===== src/rtl/instr_fetch_queue_if.sv =====
// Fetch-stage bus: ROM address/data, decode handshake, branch redirect and fetch status.
interface instr_fetch_queue_if #(
  parameter int PC_W    = 8,
  parameter int INSTR_W = 9,
  parameter int CNT_W   = 16
);
  logic [PC_W-1:0]    pc_out;
  logic [INSTR_W-1:0] instr_in;
  logic               id_valid;
  logic               id_ready;
  logic [INSTR_W-1:0] id_instr;
  logic [PC_W-1:0]    id_pc;
  logic               redirect;
  logic [PC_W-1:0]    redirect_pc;
  logic               halted;
  logic [CNT_W-1:0]   fetch_count;

  modport slave (
    output pc_out, id_valid, id_instr, id_pc, halted, fetch_count,
    input  instr_in, id_ready, redirect, redirect_pc
  );

  modport master (
    input  pc_out, id_valid, id_instr, id_pc, halted, fetch_count,
    output instr_in, id_ready, redirect, redirect_pc
  );
endinterface


===== src/rtl/instr_fetch_queue.sv =====
// Instruction fetch with a 2-entry decode queue, branch redirect flush,
// halt detection and a saturating fetch counter.
module instr_fetch_queue #(
  parameter int                 PC_W      = 8,
  parameter int                 INSTR_W   = 9,
  parameter logic [PC_W-1:0]    RESET_PC  = 8'd1,
  parameter logic [INSTR_W-1:0] HALT_WORD = 9'b110111000,
  parameter int                 CNT_W     = 16
) (
  input  logic                 clk,
  input  logic                 reset,
  instr_fetch_queue_if.slave   bus
);
  typedef struct packed {
    logic [PC_W-1:0]    pc;
    logic [INSTR_W-1:0] instr;
  } entry_t;

  entry_t           r_q [2];
  logic [1:0]       r_count;
  logic [PC_W-1:0]  r_pc;
  logic             r_halt_seen;
  logic             r_halted;
  logic [CNT_W-1:0] r_fetch_cnt;

  logic   w_valid;
  logic   w_deq;
  logic   w_enq;
  logic   w_is_halt;
  entry_t w_new;

  assign w_valid   = (r_count != 2'd0);
  assign w_deq     = w_valid && bus.id_ready && !bus.redirect;
  // A pop in the same cycle frees a slot even when the queue is full.
  assign w_enq     = !bus.redirect && !r_halt_seen && ((r_count < 2'd2) || w_deq);
  assign w_is_halt = (bus.instr_in == HALT_WORD);
  assign w_new     = {r_pc, bus.instr_in};

  always_ff @(posedge clk) begin
    if (reset) begin
      r_q[0]      <= '0;
      r_q[1]      <= '0;
      r_count     <= 2'd0;
      r_pc        <= RESET_PC;
      r_halt_seen <= 1'b0;
      r_halted    <= 1'b0;
      r_fetch_cnt <= '0;
    end else if (bus.redirect) begin
      r_count     <= 2'd0;
      r_halt_seen <= 1'b0;
      r_halted    <= 1'b0;
      r_pc        <= bus.redirect_pc;
    end else begin
      if (w_deq && (r_q[0].instr == HALT_WORD))
        r_halted <= 1'b1;
      case ({w_enq, w_deq})
        2'b10: begin
          r_q[r_count[0]] <= w_new;
          r_count         <= r_count + 2'd1;
        end
        2'b01: begin
          r_q[0]  <= r_q[1];
          r_count <= r_count - 2'd1;
        end
        2'b11: begin
          if (r_count == 2'd2) begin
            r_q[0] <= r_q[1];
            r_q[1] <= w_new;
          end else begin
            r_q[0] <= w_new;
          end
        end
        default: ;
      endcase
      if (w_enq) begin
        if (r_fetch_cnt != '1)
          r_fetch_cnt <= r_fetch_cnt + 1'b1;
        // Halt word parks the PC on itself so fetch stops there.
        if (w_is_halt)
          r_halt_seen <= 1'b1;
        else
          r_pc <= r_pc + 1'b1;
      end
    end
  end

  assign bus.pc_out      = r_pc;
  assign bus.id_valid    = w_valid;
  assign bus.id_instr    = w_valid ? r_q[0].instr : '0;
  assign bus.id_pc       = w_valid ? r_q[0].pc    : '0;
  assign bus.halted      = r_halted;
  assign bus.fetch_count = r_fetch_cnt;
endmodule


===== src/flat_wrapper.sv =====
// flat-port wrapper written by rule: the top's interface ports become plain ports
module instr_fetch_queue_flat 
#(
  parameter int                 PC_W      = 8,
  parameter int                 INSTR_W   = 9,
  parameter logic [PC_W-1:0]    RESET_PC  = 8'd1,
  parameter logic [INSTR_W-1:0] HALT_WORD = 9'b110111000,
  parameter int                 CNT_W     = 16
)
  (clk, reset, bus_pc_out, bus_id_valid, bus_id_instr, bus_id_pc, bus_halted, bus_fetch_count, bus_instr_in, bus_id_ready, bus_redirect, bus_redirect_pc);
  instr_fetch_queue_if #(.PC_W(PC_W), .INSTR_W(INSTR_W), .CNT_W(CNT_W)) bus_i ();
  input  logic clk;
  input  logic reset;
  output wire logic [$bits(bus_i.pc_out)-1:0] bus_pc_out;
  output wire logic [$bits(bus_i.id_valid)-1:0] bus_id_valid;
  output wire logic [$bits(bus_i.id_instr)-1:0] bus_id_instr;
  output wire logic [$bits(bus_i.id_pc)-1:0] bus_id_pc;
  output wire logic [$bits(bus_i.halted)-1:0] bus_halted;
  output wire logic [$bits(bus_i.fetch_count)-1:0] bus_fetch_count;
  input wire logic [$bits(bus_i.instr_in)-1:0] bus_instr_in;
  input wire logic [$bits(bus_i.id_ready)-1:0] bus_id_ready;
  input wire logic [$bits(bus_i.redirect)-1:0] bus_redirect;
  input wire logic [$bits(bus_i.redirect_pc)-1:0] bus_redirect_pc;
  assign bus_pc_out = bus_i.pc_out;
  assign bus_id_valid = bus_i.id_valid;
  assign bus_id_instr = bus_i.id_instr;
  assign bus_id_pc = bus_i.id_pc;
  assign bus_halted = bus_i.halted;
  assign bus_fetch_count = bus_i.fetch_count;
  assign bus_i.instr_in = bus_instr_in;
  assign bus_i.id_ready = bus_id_ready;
  assign bus_i.redirect = bus_redirect;
  assign bus_i.redirect_pc = bus_redirect_pc;
  instr_fetch_queue #(.PC_W(PC_W), .INSTR_W(INSTR_W), .RESET_PC(RESET_PC), .HALT_WORD(HALT_WORD), .CNT_W(CNT_W)) u_core (.clk(clk), .reset(reset), .bus(bus_i));
endmodule

===== config.mk =====
export PLATFORM = ihp-sg13g2
export DESIGN_NAME = instr_fetch_queue_flat
export DESIGN_NICKNAME = d
export VERILOG_FILES = /design/src/rtl/instr_fetch_queue_if.sv /design/src/rtl/instr_fetch_queue.sv /design/src/flat_wrapper.sv
export SDC_FILE = /design/constraint.sdc
export NUM_CORES = 1
export LEC_CHECK = 0
export ABC_CLOCK_PERIOD_IN_PS = 1900
export BUFFER_PORTS_ARGS = -buffer_cell sg13g2_buf_2
export CORE_ASPECT_RATIO = 0.8
export CORE_UTILIZATION = 45
export CTS_BUF_LIST = sg13g2_buf_8
export DETAILED_ROUTE_END_ITERATION = 8
export PLACE_DENSITY = 0.8
export SLEW_MARGIN = 20
export SYNTH_ARGS = -nofsm -noshare
export SYNTH_HDL_FRONTEND = slang
export SYNTH_SLANG_ARGS = --single-unit

===== constraint.sdc =====
create_clock -name clk -period 1.9 [get_ports clk]
set_clock_uncertainty 0.15 [all_clocks]
set_input_delay 0.095 -clock clk [delete_from_list [all_inputs] [get_ports clk]]
set_output_delay 0.095 -clock clk [all_outputs]
set_load 0.03 [all_outputs]

### Word-level counts from Yosys, hierarchy flattened

Memory sizes are Yosys's and may differ from the RTL's.
Index checks and enable logic that the tools add are counted.

| word-level totals | value |
|---|---|
| register bits | 28 |
| RAM bits | 34 |
| bits of input ports | 21 |
| output and inout bits | 43 |
| logic and storage cells | 73 |
| memories kept | 1 |

| cells by class | value |
|---|---|
| add/subtract/negate cells | 4 |
| $lt $le $gt $ge | 1 |
| equal/unequal tests | 8 |
| muxes and demuxes | 33 |
| bitwise gates (word level) | 5 |
| reductions and logical operators | 16 |

Memories:

| name | depth | width | read ports | clocked after Yosys merged registers in | wr ports | RTL line | text |
|---|---|---|---|---|---|---|---|
| u_core.r_q | 2 | 17 | 2 | 0 | 2 | instr_fetch_queue.sv:19 | `entry_t r_q [2];` |

Operator list:

| kind | number |
|---|---|
| two-way mux 17 bit | 5 |
| two-way mux 8 bit | 4 |
| two-way mux 1 bit | 22 |
| == test 9 bit (second input constant) | 2 |
| OR reduction 17 bit | 1 |
| adder 16 x 1 -> 16 bit (second input constant) | 1 |
| != test 16 bit (second input constant) | 1 |
| two-way mux 9 bit | 1 |
| adder 8 x 1 -> 8 bit (second input constant) | 1 |
| == test 2 bit (second input constant) | 3 |
| nonzero test 2 bit | 3 |
| logical AND 1 bit | 5 |
| bitwise OR 1 bit | 4 |
| one-hot mux 2 bit (2 select lines) | 1 |
| AND reduction 2 bit | 2 |
| AND reduction 3 bit | 1 |
| adder 2 x 1 -> 2 bit (second input constant) | 1 |
| == test 2 x 1 -> 1 bit (second input constant) | 1 |
| zero test 1 bit | 2 |
| less-than comparator 2 bit (second input constant) | 1 |
| != test 2 bit (second input constant) | 1 |
| OR reduction 2 bit | 1 |
| subtractor 2 x 1 -> 2 bit (second input constant) | 1 |
| logical OR 1 bit | 1 |
| inverter 1 bit | 1 |

### Longest topological paths before layout

| logic depth | value |
|---|---|
| word-level depth | 14 |
| gate-level depth with buffers | 7 |
| gate-level depth less buffers | 6 |

### Least setup slack after synthesis

OpenSTA, ideal clock, no wires.

| timing path | value |
|---|---|
| path kind | register to register |
| start point | register u_core.r_fetch_cnt[0], in the netlist u_core.bus.fetch_count[0] |
| end point | register u_core.r_fetch_cnt[12], in the netlist u_core.bus.fetch_count[12] |
| setup time | 0.124 ns |
| arrival | 1.126 ns |
| data required time | 1.626 ns |
| setup slack | 0.501 ns |
| cell stages (with the launch flop) | 7 |
| buffers on the path | 1 |
| period minus slack after synthesis | 1.399 ns |
| path through | dfrbpq_1 > nand4_1 > or4_1 > buf_4 > nor3_1 > xnor2_1 > nor2_1 |

| on the way | value |
|---|---|
| word-level cells in the longest chain between the ends | 2 |
| elaborated cells between the ends (all ways) | 3 |
| classes of those cells | add/sub: 1; eq/ne: 1; reduce/logical: 1 |

RTL lines:

| item | RTL line | text |
|---|---|---|
| start: declaration | instr_fetch_queue.sv:24 | `logic [CNT_W-1:0] r_fetch_cnt;` |
| start signal: assignment | instr_fetch_queue.sv:77 | `r_fetch_cnt <= r_fetch_cnt + 1'b1;` |
| parallel branches: the longest is 2 deep, another holds adder 16 x 1 -> 16 bit | -- |  |

Several ways; the timed one is not identified.
A chain may end at the register's enable or synchronous reset.

==> flow_summary.json <==
{
  "core_mm2": 0.0124,
  "grt_max_degree": 17,
  "setup_tns_ns": 0,
  "synthCells": 355,
  "drt_iter0_markers": 183,
  "setup-violations-final": 0,
  "synth_seq_area_share_pct": 52.8,
  "multi_input_area_mm2": 0.00241,
  "syn_area_mm2": 0.00575,
  "tightestPinTransition_ns": 0.454,
  "slew_viol_final": 0,
  "hold_class": "input port to register",
  "antenna_cells": 0,
  "slowest_delay_ns": 0.31,
  "slew_headroom_pct": 81.9,
  "fillers": 653,
  "grt_pass1_vias": 2868,
  "whs_endpoint": "u_core.bus.pc_out[7]$_SDFFE_PP0P_",
  "register_area_mm2": 0.00304,
  "crit_buf_inv": 1,
  "violations": "fanout limit",
  "worst_slack_ns": 0.386,
  "port_buffers": 63,
  "cts_root_buf": "buf_8",
  "h-tree-depth": 4,
  "ir_drop_mv": 4.74,
  "cts_tree": "done",
  "drtAntennaViolNets": 0,
  "reg2reg_depth": 5,
  "drv_fanout": 1,
  "clk_latency_ns": 0.22,
  "arrival_ns": 1.45,
  "post_drt_wl_per_cell_um": 21.7,
  "maxCapViolCount": 0,
  "ios": 64,
  "path_cells": "nor2b_1, mux2_1, nand3_1, buf_1, o21ai_1",
  "cp-start-kind": "register",
  "rows": 26,
  "die_area_mm2": 0.0220,
  "die_y_um": 136,
  "grt_pass1_wl_mm": 17.5,
  "cp.required_ns": 1.84,
  "die_w_um": 161,
  "netlist-cell-type-count": 35,
  "status": "finished, violations left",
  "post_cts_resized": 0,
  "first_pass_iters": 4,
  "crit_path_end_kind": "register",
  "gp_congestion": 0.489,
  "regToRegSetupSlack_ns": 0.39,
  "syn-mean-instance-area_um2": 16.2,
  "crit_slowest_cell": "nand3_1",
  "ys_seq_elements": 62,
  "clockBufferDepth": 2,
  "nets": 541,
  "reg2reg_to": "u_core.r_q[1][15]$_DFFE_PP_",
  "ys.flop_type": "dfrbpq_1",
  "groute.usage.overall_pct": 7.15,
  "drcViolationCount": 0,
  "hold_viol": 0,
  "p_per_area_mw_per_mm2": 410,
  "initial_core_util_pct": 46.6,
  "hold_start": "bus_redirect",
  "overflow": 0,
  "fin_crit_sh_pct": 79.7,
  "finalCriticalPeriod_ns": 1.51,
  "crit_type": "register to register",
  "antenna_found_initial": 0,
  "yosys_warnings": 1,
  "min_path_cells": 3,
  "vias": 2815,
  "drive_gt1_share_pct": 18.8,
  "rsz0062_at_grt": "no",
  "p_total_w": 0.00306,
  "dp.final_hpwl_mm": 8.78,
  "path_max_fanout": 7,
  "max_freq_mhz": 661,
  "pre_cts_slack_ns": 0.412,
  "cts_sinks": 62,
  "area_growth_pct": 29.7,
  "path_delay_family": "simple AND/OR/NAND/NOR gates",
  "tapcell.inserted": 0,
  "cts-buffers-inserted": 17,
  "cts_setup_buffers": 0,
  "reg2reg_from": "u_core.r_count[0]$_SDFFE_PP0P_",
  "worst_setup_hold_path_clk_slew_ns": 0.03,
  "totalWireLength_mm": 11.3,
  "routed_via_density": 5.41,
  "leakagePower_nw": 348
}
-- cell usage after synthesis, types with 2 or more instances --
cell type	number	area share, %
buf_4	3	0.76
dfrbpq_1	62	53
or4_1	2	0.50
nor2_1	32	4.0
nand2b_1	3	0.47
a22oi_1	27	5.1
nor3_1	10	1.6
a21oi_2	2	0.50
and2_1	18	2.8
xnor2_1	11	2.8
buf_2	2	0.32
o21ai_1	26	4.1
nor3_2	7	2.0
nor4_2	3	1.1
a21oi_1	14	2.2
mux2_1	4	1.3
nor4_1	6	1.1
buf_1	7	0.88
nor2b_1	8	1.3
nand2_1	57	7.2
inv_1	28	2.6
nand4_1	7	1.3
nand3_1	4	0.63
-- layout make-up --
class	instances	share of cell area, %
multi-input combinational	250	32.3
inverter	29	2.14
timing repair buffer	98	13.3
tie	62	6.03
clock inverter	2	0.146
sequential	62	40.7
clock buffer	17	5.37
-- flip-flops by register name, summed over array words and instances (netlist names) --
| register | flops |
|---|---|
| u_core.r_halt_seen | 1 |
| u_core.bus.fetch_count | 16 |
| u_core.bus.pc_out | 8 |
| u_core.bus.halted | 1 |
| u_core.r_count | 2 |
| u_core.r_q | 34 |
-- power breakdown --
group          switching [W]  internal, W
Combinational       0.000120    0.0000773
Sequential         0.0000262      0.00182
Clock               0.000365     0.000652
-- cells in the final DEF (no fill, tap or decap), types with 4 or more instances in the layout --
cell / instances
dfrbpq_1: 62
buf_1: 17
buf_8: 17
and2_1: 18
tiehi: 62
buf_2: 63
a22oi_1: 27
nor3_1: 10
dlygate4sd3_1: 18
nor2b_1: 8
mux2_1: 4
nor3_2: 7
o21ai_1: 26
nor4_1: 6
nand3_1: 4
nand2_1: 57
a21oi_1: 14
nand4_1: 7
xnor2_1: 11
inv_1: 30
nor2_1: 32
-- per-layer routing --
metal   part of all wire, %  GRT usage, %  vias to the layer above  wire length, um
Metal5                    0             0                        -                0
Metal4                  4.0             0                        0              449
Metal3                   43          11.5                       73             4890
Metal2                   53          17.9                     1215             5920
Metal1                    -             -                     1527                -
-- logic make-up (layout without fill, tap and decap cells) --
kind of cell | Yosys count | in the layout | synth area share, %
AO/OA/AOI/OAI | 69 | 69 | 11.9
XOR/XNOR | 11 | 11 | 2.78
buffers and inverters | 42 | 146 | 5.14
flip-flops | 62 | 62 | 52.8
multiplexers | 4 | 4 | 1.26
other | 1 | 62 | 0.126
AND/OR/NAND/NOR | 166 | 166 | 26.0
-- per-stage QoR --
step / cells / hold WS (ns) / cell area (um2) / util [%]
after global placement: 483 / 0.121 / 6760 / 54.7
after floorplan: 416 / 0.0551 / 6200 / -
after detailed placement: 483 / 0.123 / 6760 / 54.7
after CTS: 520 / 0.0143 / 7460 / 60.4
after global routing: 520 / 0.0186 / 7460 / 60.4
final: 520 / 0.0221 / 7460 / 60.4
-- worst min-delay path: cells and delay by family --
kind	cells	cell delay [ns]
AOI/OAI and AO/OA	2	0.16
buffers and inverters	1	0.10
-- what timing repair did --
| action | 4_1_cts | 5_1_grt |
|---|---|---|
| endpoints found under the hold margin | 29 | 0 |
| hold buffers | 18 | 0 |
| setup endpoints to repair | 0 | 0 |
-- worst max-delay path by stage --
stage | from | end | slack (ns) | cells past startpoint
finish | u_core.r_count[0]$_SDFFE_PP0P_ | u_core.r_q[1][15]$_DFFE_PP_ | 0.39 | 5
global route | u_core.r_count[1]$_SDFFE_PP0P_ | bus_id_pc[2] | 0.25 | 6
CTS | u_core.r_count[1]$_SDFFE_PP0P_ | bus_id_pc[2] | 0.38 | 6
detailed placement | u_core.bus.fetch_count[0]$_SDFFE_PP0P_ | u_core.bus.fetch_count[10]$_SDFFE_PP0P_ | 0.41 | 5
global placement | u_core.r_count[1]$_SDFFE_PP0P_ | u_core.r_q[0][10]$_DFFE_PP_ | 0.47 | 7
floorplan | u_core.bus.fetch_count[0]$_SDFFE_PP0P_ | u_core.bus.fetch_count[12]$_SDFFE_PP0P_ | 0.50 | 6
Note: power is estimated with default switching activity, not from simulation.
